File: src/rtl/serial_msg_receiver_if.sv
// Serial receiver port bundle: 3-wire serial inputs plus receiver status/data.
// master drives the serial pins, slave is the receiver.
interface serial_msg_receiver_if #(
    parameter int MESSAGE_WIDTH = 30
);
    logic                     csb;
    logic                     sclk;
    logic                     sdi;
    logic [MESSAGE_WIDTH-1:0] data_out;
    logic                     valid;
    logic                     frame_err;
    logic                     timeout;
    logic                     busy;

    modport master (
        output csb, sclk, sdi,
        input  data_out, valid, frame_err, timeout, busy
    );

    modport slave (
        input  csb, sclk, sdi,
        output data_out, valid, frame_err, timeout, busy
    );
endinterface

File: src/rtl/serial_msg_receiver.sv
// serial_msg_receiver: samples an async 3-wire serial port in the sys_clk
// domain and assembles one MESSAGE_WIDTH-bit word per csb-low frame.
// Optional feature macro: PARITY_CHECK_EN (adds a trailing odd-parity bit).
module serial_msg_receiver #(
    parameter int MESSAGE_WIDTH  = 30,
    parameter int TIMEOUT_CYCLES = 256
) (
    input  logic                sys_clk,
    input  logic                por,
    serial_msg_receiver_if.slave bus
);
`ifdef PARITY_CHECK_EN
    localparam int NBITS = MESSAGE_WIDTH + 1;
`else
    localparam int NBITS = MESSAGE_WIDTH;
`endif
    localparam int CW = $clog2(NBITS + 2);
    localparam int TW = $clog2(TIMEOUT_CYCLES);
    localparam logic [CW-1:0] CNT_MAX  = CW'(NBITS + 1);
    localparam logic [CW-1:0] CNT_FULL = CW'(NBITS);
    localparam logic [TW-1:0] TCNT_END = TW'(TIMEOUT_CYCLES - 1);

    typedef enum logic [1:0] {IDLE, RECV, DRAIN} state_t;

    logic       csb_s1_q, csb_s2_q, csb_prev_q;
    logic       sclk_s1_q, sclk_s2_q, sclk_s3_q;
    logic       sdi_s1_q, sdi_s2_q;
    logic [2:0] fill_q;
    logic       csb_rise_q, csb_fall_q, sclk_rise_q, sdi_q;

    state_t                   state_q, state_d;
    logic [NBITS-1:0]         shift_q, shift_d;
    logic [CW-1:0]            cnt_q, cnt_d;
    logic [TW-1:0]            tcnt_q, tcnt_d;
    logic [MESSAGE_WIDTH-1:0] data_q, data_d;
    logic                     valid_q, valid_d;
    logic                     ferr_q, ferr_d;
    logic                     tout_q, tout_d;

    logic                     frame_ok;
    logic [MESSAGE_WIDTH-1:0] payload;

`ifdef PARITY_CHECK_EN
    assign frame_ok = (cnt_q == CNT_FULL) && (^shift_q);
    assign payload  = shift_q[NBITS-1:1];
`else
    assign frame_ok = (cnt_q == CNT_FULL);
    assign payload  = shift_q;
`endif

    // Synchronisers plus one registered edge-detect stage. sdi is delayed
    // alongside so it lines up with the registered sclk rise. fill_q keeps
    // the csb edge detector blind until the sync chain holds real pin
    // samples, so a frame already in progress at reset release is not seen.
    always_ff @(posedge sys_clk) begin
        if (por) begin
            csb_s1_q    <= 1'b1;
            csb_s2_q    <= 1'b1;
            csb_prev_q  <= 1'b1;
            sclk_s1_q   <= 1'b0;
            sclk_s2_q   <= 1'b0;
            sclk_s3_q   <= 1'b0;
            sdi_s1_q    <= 1'b0;
            sdi_s2_q    <= 1'b0;
            fill_q      <= '0;
            csb_rise_q  <= 1'b0;
            csb_fall_q  <= 1'b0;
            sclk_rise_q <= 1'b0;
            sdi_q       <= 1'b0;
        end else begin
            csb_s1_q    <= bus.csb;
            csb_s2_q    <= csb_s1_q;
            csb_prev_q  <= csb_s2_q;
            sclk_s1_q   <= bus.sclk;
            sclk_s2_q   <= sclk_s1_q;
            sclk_s3_q   <= sclk_s2_q;
            sdi_s1_q    <= bus.sdi;
            sdi_s2_q    <= sdi_s1_q;
            fill_q      <= {fill_q[1:0], 1'b1};
            csb_rise_q  <= fill_q[2] & ~csb_prev_q & csb_s2_q;
            csb_fall_q  <= fill_q[2] & csb_prev_q & ~csb_s2_q;
            sclk_rise_q <= sclk_s2_q & ~sclk_s3_q;
            sdi_q       <= sdi_s2_q;
        end
    end

    // FSM state, datapath and output pulse registers.
    always_ff @(posedge sys_clk) begin
        if (por) begin
            state_q <= IDLE;
            shift_q <= '0;
            cnt_q   <= '0;
            tcnt_q  <= '0;
            data_q  <= '0;
            valid_q <= 1'b0;
            ferr_q  <= 1'b0;
            tout_q  <= 1'b0;
        end else begin
            state_q <= state_d;
            shift_q <= shift_d;
            cnt_q   <= cnt_d;
            tcnt_q  <= tcnt_d;
            data_q  <= data_d;
            valid_q <= valid_d;
            ferr_q  <= ferr_d;
            tout_q  <= tout_d;
        end
    end

    // Next state: csb rise beats a same-cycle sclk rise, which beats timeout.
    always_comb begin
        state_d = state_q;
        shift_d = shift_q;
        cnt_d   = cnt_q;
        tcnt_d  = tcnt_q;
        data_d  = data_q;
        valid_d = 1'b0;
        ferr_d  = 1'b0;
        tout_d  = 1'b0;
        case (state_q)
            IDLE: begin
                if (csb_fall_q) begin
                    state_d = RECV;
                    shift_d = '0;
                    cnt_d   = '0;
                    tcnt_d  = '0;
                end
            end
            RECV: begin
                if (csb_rise_q) begin
                    state_d = IDLE;
                    if (frame_ok) begin
                        data_d  = payload;
                        valid_d = 1'b1;
                    end else begin
                        ferr_d = 1'b1;
                    end
                end else if (sclk_rise_q) begin
                    shift_d = {shift_q[NBITS-2:0], sdi_q};
                    if (cnt_q != CNT_MAX) cnt_d = cnt_q + 1'b1;
                    tcnt_d = '0;
                end else if (tcnt_q == TCNT_END) begin
                    tout_d  = 1'b1;
                    state_d = DRAIN;
                end else begin
                    tcnt_d = tcnt_q + 1'b1;
                end
            end
            DRAIN: begin
                if (csb_rise_q) state_d = IDLE;
            end
            default: state_d = IDLE;
        endcase
    end

    assign bus.data_out  = data_q;
    assign bus.valid     = valid_q;
    assign bus.frame_err = ferr_q;
    assign bus.timeout   = tout_q;
    assign bus.busy      = (state_q != IDLE);
endmodule

File: src/flat_wrapper.sv
// flat-port wrapper written by rule: the top's interface ports become plain ports
module serial_msg_receiver_flat 
#(
    parameter int MESSAGE_WIDTH  = 30,
    parameter int TIMEOUT_CYCLES = 256
)
  (sys_clk, por, bus_csb, bus_sclk, bus_sdi, bus_data_out, bus_valid, bus_frame_err, bus_timeout, bus_busy);
  serial_msg_receiver_if #(.MESSAGE_WIDTH(MESSAGE_WIDTH)) bus_i ();
  input  logic sys_clk;
  input  logic por;
  input wire logic [$bits(bus_i.csb)-1:0] bus_csb;
  input wire logic [$bits(bus_i.sclk)-1:0] bus_sclk;
  input wire logic [$bits(bus_i.sdi)-1:0] bus_sdi;
  output wire logic [$bits(bus_i.data_out)-1:0] bus_data_out;
  output wire logic [$bits(bus_i.valid)-1:0] bus_valid;
  output wire logic [$bits(bus_i.frame_err)-1:0] bus_frame_err;
  output wire logic [$bits(bus_i.timeout)-1:0] bus_timeout;
  output wire logic [$bits(bus_i.busy)-1:0] bus_busy;
  assign bus_i.csb = bus_csb;
  assign bus_i.sclk = bus_sclk;
  assign bus_i.sdi = bus_sdi;
  assign bus_data_out = bus_i.data_out;
  assign bus_valid = bus_i.valid;
  assign bus_frame_err = bus_i.frame_err;
  assign bus_timeout = bus_i.timeout;
  assign bus_busy = bus_i.busy;
  serial_msg_receiver #(.MESSAGE_WIDTH(MESSAGE_WIDTH), .TIMEOUT_CYCLES(TIMEOUT_CYCLES)) u_core (.sys_clk(sys_clk), .por(por), .bus(bus_i));
endmodule
File: config.mk
export PLATFORM = ihp-sg13g2
export DESIGN_NAME = serial_msg_receiver_flat
export DESIGN_NICKNAME = d
export VERILOG_FILES = /design/src/rtl/serial_msg_receiver_if.sv /design/src/rtl/serial_msg_receiver.sv /design/src/flat_wrapper.sv
export SDC_FILE = /design/constraint.sdc
export NUM_CORES = 1
export LEC_CHECK = 0
export ABC_AREA = 1
export BUFFER_PORTS_ARGS = -buffer_cell sg13g2_buf_2
export CAP_MARGIN = 10
export CORE_MARGIN = 25
export CORE_UTILIZATION = 45
export CTS_BUF_LIST = sg13g2_buf_8
export CTS_CLUSTER_DIAMETER = 50
export DETAILED_ROUTE_END_ITERATION = 8
export HOLD_SLACK_MARGIN = 0.1
export PLACE_DENSITY = 0.62
export SYNTH_ARGS = -nofsm -noshare
export SYNTH_HDL_FRONTEND = slang
export SYNTH_SLANG_ARGS = --single-unit
File: constraint.sdc
create_clock -name sys_clk -period 2.8 [get_ports sys_clk]
set_input_delay 0.56 -clock sys_clk [delete_from_list [all_inputs] [get_ports sys_clk]]
set_output_delay 0.56 -clock sys_clk [all_outputs]
set_load 0.01 [all_outputs]
Yosys cells after proc, flatten, opt, wreduce, memory -nomap -nowiden
Index checks and enable logic that the tools add are counted.

storage, ports and cells
  flip-flop bits (word level) = 93
  input bits = 5
  output and inout port bits = 34
  word-level logic and storage cells = 81

operators by class
  add/subtract/negate cells = 2
  equal/unequal tests = 13
  mux-type cells = 24
  bitwise logic cells = 10
  reduce and logical (&&, ||, !) cells = 10

operators by type and width
  cell                 number
  $mux 30              3
  $pmux 30 s2          1
  $mux 8               4
  $mux 5               4
  $pmux 8 s2           1
  $reduce_and 4->1     3
  $mux 2               5
  $pmux 5 s2           1
  $add 8x1->8 const B  1
  $eq 8x8->1 const B   1
  $ne 2x1->1 const B   4
  $ne 3x2->1 const B   2
  $pmux 2 s3           1
  $add 5x1->5 const B  1
  $and 1x1->1          5
  $eq 5x5->1 const B   1
  $ne 5x5->1 const B   1
  $not 1->1            5
  $reduce_and 5->1     1
  $mux 1               4
  $reduce_bool 2->1    2
  $reduce_or 4->1      1
  $ne 3x1->1 const B   1
  $reduce_and 3->1     1
  other kinds (5)      5

Longest topological paths before layout
Gate-level depths: netlist of the first run.

  word-level depth = 5
  gate-level depth with buffers = 11

Worst setup path after synthesis of the first run
No wires, ideal clock.

  path type = input to register
  start = input por
  end = register u_core.shift_q[22] (netlist: u_core.payload[22])
  arrival time = 1.176 ns
  required time = 2.672 ns
  setup slack = 1.496 ns
  cell stages on the path = 6
  buffers on the path = 2
  path through = buf_1 inv_1 nand3_1 buf_4 nand2b_1 o21ai_1

RTL lines
  item                  RTL line                    RTL
  from (decl)           flat_wrapper.sv:10          input logic por;
  to (signal assigned)  serial_msg_receiver.sv:100  shift_q <= shift_d;
  to (decl)             serial_msg_receiver.sv:32   logic [NBITS-1:0] shift_q, shift_d;

Worst setup path after layout of the first run
  start = register u_core.state_q[0]
  end = register u_core.data_q[19] (netlist: u_core.bus.data_out[19])

between the ends
  longest elaborated chain between the ends = 2

RTL lines
  item                        RTL line                    RTL
  from (decl)                 serial_msg_receiver.sv:31   state_t state_q, state_d;
  from (signal assigned)      serial_msg_receiver.sv:99   state_q <= state_d;
  $eq 2x1->1                  serial_msg_receiver.sv:120  case (state_q)
  $reduce_and 3->1 (no line)  -
  to (signal assigned)        serial_msg_receiver.sv:103  data_q <= data_d;
  to (decl)                   serial_msg_receiver.sv:35   logic [MESSAGE_WIDTH-1:0] data_q, data_d;

Every way passes these cells.
A chain may end at the register's enable or synchronous reset.

==> results of run 1 <==
==> synth_stat cells (all sizes together) <==
library cell / count / area share (%)
dfrbpq: 93 / 63
inv: 74 / 5.7
o21ai: 60 / 7.6
a21oi: 39 / 4.9
nand2: 35 / 3.7
nor2: 25 / 2.8
buf: 19 / 2.7
nand2b: 19 / 2.4
nor3: 17 / 2.5
nand3: 16 / 2.0
nor2b: 12 / 1.6
nand4: 2 / 0.30
nor4: 2 / 0.30
tiehi: 1 / 0.10
==> layout by cell type, fill, tap and decap left out, drive strengths merged <==
master,n
dfrbpq,93
tiehi,93
a21oi,39
o21ai,60
nor4,2
nor2,25
nand4,2
nand3,16
nor3,17
inv,77
nand2,35
nor2b,12
nand2b,19
buf,81
==> flip-flops by register name (all words and copies together) (netlist names), 2 cells and up <==
register / flops
u_core.tcnt_q: 8
u_core.state_q: 2
u_core.payload: 30
u_core.bus.data_out: 30
u_core.fill_q: 3
u_core.cnt_q: 5
==> path summary, 6_finish.rpt <==
kind,startpoint,endpoint,slack (ns),depth (start not counted)
worst max-delay path,u_core.state_q[0],u_core.bus.data_out[19],1.20,8
worst min-delay path,u_core.sclk_s3_q,u_core.sclk_rise_q,0.25,1
worst max register to register,u_core.state_q[0],u_core.bus.data_out[19],1.20,8
worst min register to register,u_core.sclk_s3_q,u_core.sclk_rise_q,0.25,1
==> metrics by stage <==
stage               util (%)  total power, mW  worst slack [ns]  cells  cell area [sq um]
finish                  54.9             2.62              1.20    571               8610
detailed placement      52.2             1.87              1.02    551               8190
global placement        52.2             1.87              1.09    551               8190
global route            54.9             2.70              1.02    571               8610
CTS                     54.9             2.64              1.17    571               8610
floorplan                  -             1.86              1.50    506               7850
==> layer usage <==
layer   wire, microns  GRT usage, %
Metal2           6080          12.5
Metal3           4680          7.87
Metal4            126             0
Metal5              0             0
==> area by class of cell <==
class / instances / area, sq um / area share [%]
sequential: 93 / 4560 / 52.9
multi-input combinational: 227 / 2020 / 23.4
tie: 93 / 675 / 7.84
timing repair buffer: 64 / 535 / 6.22
inverter: 74 / 410 / 4.76
clock buffer: 17 / 401 / 4.66
clock inverter: 3 / 16.3 / 0.190
==> cell families (layout without fill, tap and decap cells) <==
| group | Yosys count | count (layout) | synth area share (%) |
|---|---|---|---|
| AOI/OAI and AO/OA | 99 | 99 | 12.5 |
| buffers and inverters | 93 | 158 | 8.36 |
| DFF | 93 | 93 | 63.5 |
| other | 1 | 93 | 0.101 |
| and+or+nand+nor | 128 | 128 | 15.6 |
==> power breakdown <==
| group | switching (mW) | total, mW | internal, mW |
|---|---|---|---|
| Sequential | 0.00161 | 1.80 | 1.80 |
| Clock | 0.320 | 0.765 | 0.445 |
| Combinational | 0.0362 | 0.0477 | 0.0115 |
==> impl_results.md, run 1 <==
- Seq/Total Area, Yosys: 63.5%
- Cell Area, Synth: 7180 sq um
- Post-CTS Repair Setup Buffers: 0
- Max-fanout violation count: 1
- Clk_skew: about 0.009 ns
- Synth Register Bits: between 90 and 100
- Input/output buffers: 38
- CTS sink cnt: 93
- Max cap viols: 0
- Top delay family on crit path: buffers and inverters
- Max Slew Vio Count: 0
- Hold buffer count at CTS: 0
- Largest net degree at the start of global routing: 17
- Drt drc: 0
- CTS tree: built
- CTS buffer count: 17
- Core Box Area: around 16000 sq um
- Worst path slowest cell: nand3_1
- Startpoint Class: flip-flop
- Routed via count: between 2000 and 3000
- Tcrit/Tclk final: between 50% and 60%
- Failing checks: fanout limit
- First-pass iteration count of the detailed router: 4
- Crit path time final: roughly 1.6 ns
- DR iter-0 viols: ~140
- # setup viols final: 0
- ANT cells: 0
- Die Area: between 30000 and 40000 sq um
- Htree depth: 4
- Area growth, synth to finish: 19.9%
- Row cnt: 33
- Status: finished, violations left
- Cell mode on critical path: buf_1
- Post-synthesis cell count: a little over 400
- Final-layout fill cell count: 895
- Final ANT Viol Nets: 0
- Latest clock arrival within the worst-skew pair: 0.23 ns
- Hpwl dp: between 8000 and 9000 microns
- Path type of the worst setup path: reg -> reg
- Die width: roughly 180 microns
- Share of cells above drive strength 1: between 10% and 20%
- Final Hold Fails: 0
- Vias in the first global route: around 3000
- RSZ-0062 raised after global routing: no
- Tot GR Track Use: 4.96%
- Tap cells: 0
- Worst Tran Pin Value: around 0.36 ns
- I/O pin count: 39
- Slowest stage delay, CP: approximately 0.34 ns
- Total wire length: between 10000 and 15000 microns
- Crit Path Max Fanout: 8
- Slew headroom: between 80 and 90%
- Post-Route Setup TNS: 0 ns
- Leak: roughly 470 nW
- Crit path buffers/inverters: 4
- Peak supply drop: ~4.4 mV
- Hold Slack: approximately 0.25 ns
- Gpl congestion: 0.487
- PwrDens: approximately 300 nW/um^2
- Avg WL per Cell: 19.1 microns
- Worst EP required: 2.90 ns
- Final net count: 575
- Synth warn: 1
- First-pass GRT wire length: 17900 microns
- Initial antenna violation count: 0
- Library cells used by synthesis: 23
- Clock root buffer: buf_8
- Syn avg cell area: approximately 17 sq um
- Via density: about 5.0
- CTS Buffer Depth: 2
- Die height: around 180 microns
- Worst Setup End Kind: flip-flop
- Worst-path clk slew: 0.03 ns
- Hold Path Class: reg -> reg
- Post_cts resized: 0
- Cell breakdown of the critical path: nand2_2 > inv_1 > nand3_1 > buf_2 > buf_1 > buf_1 > o21ai_1 > a21oi_1
- Worst Path Arrival: 1.70 ns
- Initial Utilization: between 40 and 50%
- Grt ovf: 0
- Max Freq: ~0.62 GHz
(Power assumes the default switching activity.)
==> run 2: changes to the inputs <==
==> constraint.sdc (replaced) <==
create_clock -name sys_clk -period 1.6 [get_ports sys_clk]
set_input_delay 0.32 -clock sys_clk [delete_from_list [all_inputs] [get_ports sys_clk]]
set_output_delay 0.32 -clock sys_clk [all_outputs]
set_load 0.01 [all_outputs]
==> impl_results.md, run 2 (synthesis gave the netlist of run 1 again) <==
- Worst Setup End Kind: flip-flop
- Vias in the first global route: ~3000
- Latest clock arrival within the worst-skew pair: between 0.2 and 0.25 ns
- Hold buffer count at CTS: 0
- WL Metal2: ~5900 microns
- Row cnt: 33
- Slew headroom: between 80% and 90%
- RSZ-0062 raised after global routing: no
- First-pass iteration count of the detailed router: 4
- Finished Cell Area: approximately 8600 sq um
- Gpl congestion: 0.487
- PwrDens: approximately 530 nW/um^2
- Max cap viols: 0
- Via density: a little under 5
- Clock root buffer: buf_8
- Hpwl dp: about 8300 microns
- Htree depth: 4
- Most frequent cells in the layout: 93 x dfrbpq_1, 93 x tiehi, 75 x inv_1, 60 x o21ai_1, 39 x a21oi_1
- Tap cells: 0
- Register-to-register setup slack: approximately 0.19 ns
- Switching power: 0.619 mW
- Max Freq: approximately 0.7 GHz
- CTS buffer count: 17
- Cell mode on critical path: buf_1
- Placed Area: between 8000 and 9000 sq um
- Die width: between 150 and 200 microns
- Leak: 467 nW
- Startpoint Class: flip-flop
- Switching Share: ~14%
- Max Slew Vio Count: 0
- Metal3 routed WL: about 4600 microns
- Initial Utilization: around 46%
- Crit Path Max Fanout: 8
- Failing checks: fanout limit
- Worst Path Arrival: 1.50 ns
- Final Hold Fails: 0
- Post_cts resized: 0
- Drt drc: 0
- Post-CTS Repair Setup Buffers: 0
- # setup viols final: 0
- CTS tree: built
- Peak supply drop: between 9 and 10 mV
- Crit path time final: 1.41 ns
- Status: finished, violations left
- Die height: roughly 180 microns
- Final-layout fill cell count: 924
- Worst Tran Pin Value: about 0.26 ns
- Metal4 routed WL: ~210 microns
- ANT cells: 0
- Final ANT Viol Nets: 0
- Non-Filler Instances: 576
- Input/output buffers: 38
- Pint: 3.95 mW
- I/O pin count: 39
- Worst path slowest cell: dfrbpq_1
- Share of cells above drive strength 1: 12.2%
- Post-Route Setup TNS: 0 ns
- CTS Buffer Depth: 2
- Clk_skew: 0.00393 ns
- Routed via count: roughly 2900
- Total wire length: around 11000 microns
- Worst EP required: 1.70 ns
- Slowest stage delay, CP: about 0.21 ns
- Largest net degree at the start of global routing: 17
- Cell breakdown of the critical path: nand2_2 > nor2_2 > nor2b_2 > nor2_2 > nand3_1 > buf_1 > buf_1 > buf_1 > o21ai_1
- Footprint of the multi-input gates: around 2000 sq um
- Sequential Power Share: 69.0%
- DR iter-0 viols: 101
- First-pass GRT wire length: 17900 microns
- Register area: 4560 sq um
- Die Area: slightly above 30000 sq um
- Area growth, synth to finish: 20.4%
- Final net count: between 500 and 600
- Clock power share: between 20% and 30%
- Max-fanout violation count: 1
- Tot GR Track Use: under 10%
- Avg WL per Cell: approximately 19 microns
- Combinational share of power: under 10%
- Path type of the worst setup path: reg -> reg
- Placed Instances: 556
- Initial antenna violation count: 0
- Tcrit/Tclk final: around 88%
- CTS sink cnt: 93
- Worst-path clk slew: roughly 0.03 ns
- Grt ovf: 0
- Core Box Area: between 15000 and 20000 sq um
- Hold Path Class: in -> reg
run 2: changes by cell type in the layout (fill, tap and decap cells not counted), sizes merged:
cell | previous run | this run
buf | 81 | 86
run 2: cell type report:
class / count / share of cell area [%]
multi-input cells: 227 / 23.3
clock buffers: 17 / 4.64
inverters: 74 / 4.74
tie cells: 93 / 7.81
flip-flops and latches: 93 / 52.7
clock inverters: 3 / 0.189
repair buffers: 69 / 6.59
run 2: metal layers:
layer   global-route usage, %  vias to the layer above  share of wire [%]
Metal4                      0                        0                1.9
Metal5                      0                        -                  0
Metal2                   12.6                     1203                 55
Metal3                   7.84                       35                 43
Metal1                      -                     1625                  -
run 2: power groups by stage:
stage | registers (mW) | logic, mW | clock network [mW]
6_report | 3.15 | 0.0848 | 1.33
5_1_grt | 3.15 | 0.0993 | 1.45
4_1_cts | 3.15 | 0.0825 | 1.37
3_5_place_dp | 3.18 | 0.0823 | 0
3_3_place_gp | 3.18 | 0.0815 | 0
2_1_floorplan | 3.18 | 0.0646 | 0
run 2: path summary, 6_finish.rpt:
path,start,end,depth (start not counted)
setup / recovery,u_core.state_q[0],u_core.payload[1],9
hold / removal,por,u_core.sclk_s3_q,2
setup reg to reg,u_core.state_q[0],u_core.payload[1],9
hold reg to reg,u_core.sclk_s3_q,u_core.sclk_rise_q,1
run 2: metrics by stage:
step           hold slack, ns  setup slack (ns)  utilization (%)  power [mW]
2_1_floorplan           0.221             0.536                -        3.25
3_3_place_gp            0.226             0.269             52.4        3.27
3_5_place_dp            0.229             0.207             52.4        3.27
4_1_cts                 0.226             0.190             55.1        4.61
5_1_grt                 0.228            0.0601             55.1        4.71
6_report                0.235             0.193             55.1        4.57
run 2: critical path, delay by kind of cell (launching register included):
family | cells | cell delay, ns
simple gates | 5 | 0.54
buf+inv | 3 | 0.45
compound gates | 1 | 0.08
flops | 1 | 0.21
==> run 3: changes to the inputs <==
--- a/config.mk
+++ b/config.mk
@@ -9,12 +9,12 @@
 export BUFFER_PORTS_ARGS = -buffer_cell sg13g2_buf_2
 export CAP_MARGIN = 10
 export CORE_MARGIN = 25
-export CORE_UTILIZATION = 45
+export CORE_UTILIZATION = 59
 export CTS_BUF_LIST = sg13g2_buf_8
 export CTS_CLUSTER_DIAMETER = 50
 export DETAILED_ROUTE_END_ITERATION = 8
 export HOLD_SLACK_MARGIN = 0.1
-export PLACE_DENSITY = 0.62
+export PLACE_DENSITY = 0.79
 export SYNTH_ARGS = -nofsm -noshare
 export SYNTH_HDL_FRONTEND = slang
 export SYNTH_SLANG_ARGS = --single-unit
==> impl_results.md, run 3 (synthesis gave the netlist of run 1 again) <==
- Status: finished, violations left
- Failing checks: fanout limit
- Startpoint Class: flip-flop
- Post-CTS Repair Setup Buffers: 0
- CTS tree: built
- Gpl congestion: 0.495
- Register-to-register setup slack: around 0.19 ns
- Tap cells: 0
- Placed Instances: about 560
- Max cap viols: 0
- Final-layout fill cell count: between 500 and 600
- Die height: about 160 microns
- Register area: 4560 sq um
- Via density: approximately 5.1
- Final Hold Fails: 0
- Core Box Area: 11600 sq um
- Metal4 Usage GRT: less than 1%
- Die width: roughly 160 microns
- Hold Path Class: in -> reg
- CP startpoint: u_core.tcnt_q[1]
- Tot GR Track Use: 6.04%
- Vias in the first global route: roughly 3000
- I/O pin count: 39
- Metal3 routed WL: ~4600 microns
- Worst Path Arrival: roughly 1.5 ns
- Worst Tran Pin Value: 0.344 ns
- Routing usage on Metal2: approximately 16%
- Share of cells above drive strength 1: 12.7%
- CTS Buffer Depth: 2
- Htree depth: 4
- Most frequent cells in the layout: 93 x dfrbpq_1, 93 x tiehi, 75 x inv_1, 60 x o21ai_1, 41 x buf_2
- Grt ovf: 0
- Hold buffer count at CTS: 0
- R2R Path End: u_core.tcnt_q[1]
- Max Slew Vio Count: 0
- Global route hottest layer: Metal2
- Setup crit end: u_core.tcnt_q[1]
- RSZ-0062 raised after global routing: no
- ANT cells: 0
- Footprint of the multi-input gates: 2020 sq um
- Hpwl dp: 8410 microns
- First-pass iteration count of the detailed router: 4
- Initial Utilization: between 60 and 70%
- Die Area: ~26000 sq um
- Input/output buffers: 38
- Clock root buffer: buf_8
- PwrDens: between 500 and 600 nW/um^2
- CTS sink cnt: between 90 and 100
- Reg2Reg Launch Point: u_core.tcnt_q[1]
- Cell breakdown of the critical path: nand2_2 > nor3_2 > nand3_1 > nor2_2 > nand3_1 > nand3_1 > nand2_1 > nor2_1
- Worst path slowest cell: nand3_1
- First-pass GRT wire length: 18100 microns
- Post-Route Setup TNS: 0 ns
- Worst EP required: between 1.5 and 2 ns
- Max Freq: 0.709 GHz
- Latest clock arrival within the worst-skew pair: ~0.23 ns
- Final ANT Viol Nets: 0
- Initial antenna violation count: 0
- Tcrit/Tclk final: between 80% and 90%
- Path type of the worst setup path: reg -> reg
- Area growth, synth to finish: 20.4%
- R2r worst-path depth: 8
- Metal4 routed WL: around 270 microns
- CTS buffer count: 17
- DR iter-0 viols: 158
- # setup viols final: 0
- Post_cts resized: 0
- Avg WL per Cell: 18.8 microns
- Crit path time final: roughly 1.4 ns
- Non-Filler Instances: roughly 580
- Worst Setup End Kind: flip-flop
- Slew headroom: between 80 and 90%
- Drt drc: 0
- Crit Path Max Fanout: 8
- Final net count: a little under 600
- Max-fanout violation count: 1
- Clk_skew: 0.00544 ns
- Row cnt: 28
- Worst-path clk slew: about 0.03 ns
- Slowest stage delay, CP: ~0.32 ns
- Total wire length: about 11000 microns
- Peak supply drop: roughly 9.5 mV
- Leak: 230 nW
- Routed via count: 2928
- Metal3 Usage GRT: between 9 and 10%
- Cell mode on critical path: nand3_1
- WL Metal2: 5970 microns
- Largest net degree at the start of global routing: 17
-- run 3: cell count changes in the layout (fill, tap and decap cells not counted) --
cell   previous run  this run
buf_1            31        27
buf_2            38        41
-- run 3: per-stage QoR --
step / utilization, % / hold slack [ns] / total power [mW] / area (sq um) / setup slack [ns]
after floorplan: - / 0.221 / 3.25 / 7850 / 0.536
after global placement: 71.0 / 0.226 / 3.26 / 8220 / 0.243
after detailed placement: 71.0 / 0.232 / 3.27 / 8220 / 0.209
after CTS: 74.6 / 0.228 / 4.59 / 8640 / 0.200
after global routing: 74.6 / 0.226 / 4.69 / 8640 / 0.00385
final: 74.6 / 0.239 / 4.56 / 8640 / 0.190
-- run 3: worst max-delay path: cells and delay by family (launching register included) --
kind / cells / cell delay [ns]
flops: 1 / 0.20
simple gates: 8 / 1.09
-- run 3: how the worst min path moves through the flow --
stage	start	to	slack, ns	cells after the start
2_1_floorplan	u_core.sclk_s3_q	u_core.sclk_rise_q	0.22	1
3_3_place_gp	u_core.sclk_s3_q	u_core.sclk_rise_q	0.23	1
3_5_place_dp	u_core.sclk_s3_q	u_core.sclk_rise_q	0.23	1
4_1_cts	por	u_core.sclk_s3_q	0.23	2
5_1_grt	por	u_core.sclk_s3_q	0.23	2
6_report	por	u_core.sclk_s3_q	0.24	2
-- run 3: layout make-up --
class	instances	share of cell area, %
flip-flops and latches	93	52.7
clock buffers	17	4.64
tie cells	93	7.81
repair buffers	68	6.57
multi-input cells	227	23.3
inverters	74	4.74
clock inverters	3	0.189
-- run 3: per-layer routing --
layer,part of all wire [%],up-vias
Metal1,-,1623
Metal2,55,1250
Metal3,42,55
Metal4,2.5,0
Metal5,0,-
-- run 3: power by group --
| part | internal, mW | total [mW] | switching (mW) |
|---|---|---|---|
| combinational | 0.0205 | 0.0861 | 0.0656 |
| clock | 0.778 | 1.32 | 0.541 |
| sequential | 3.15 | 3.15 | 0.00262 |
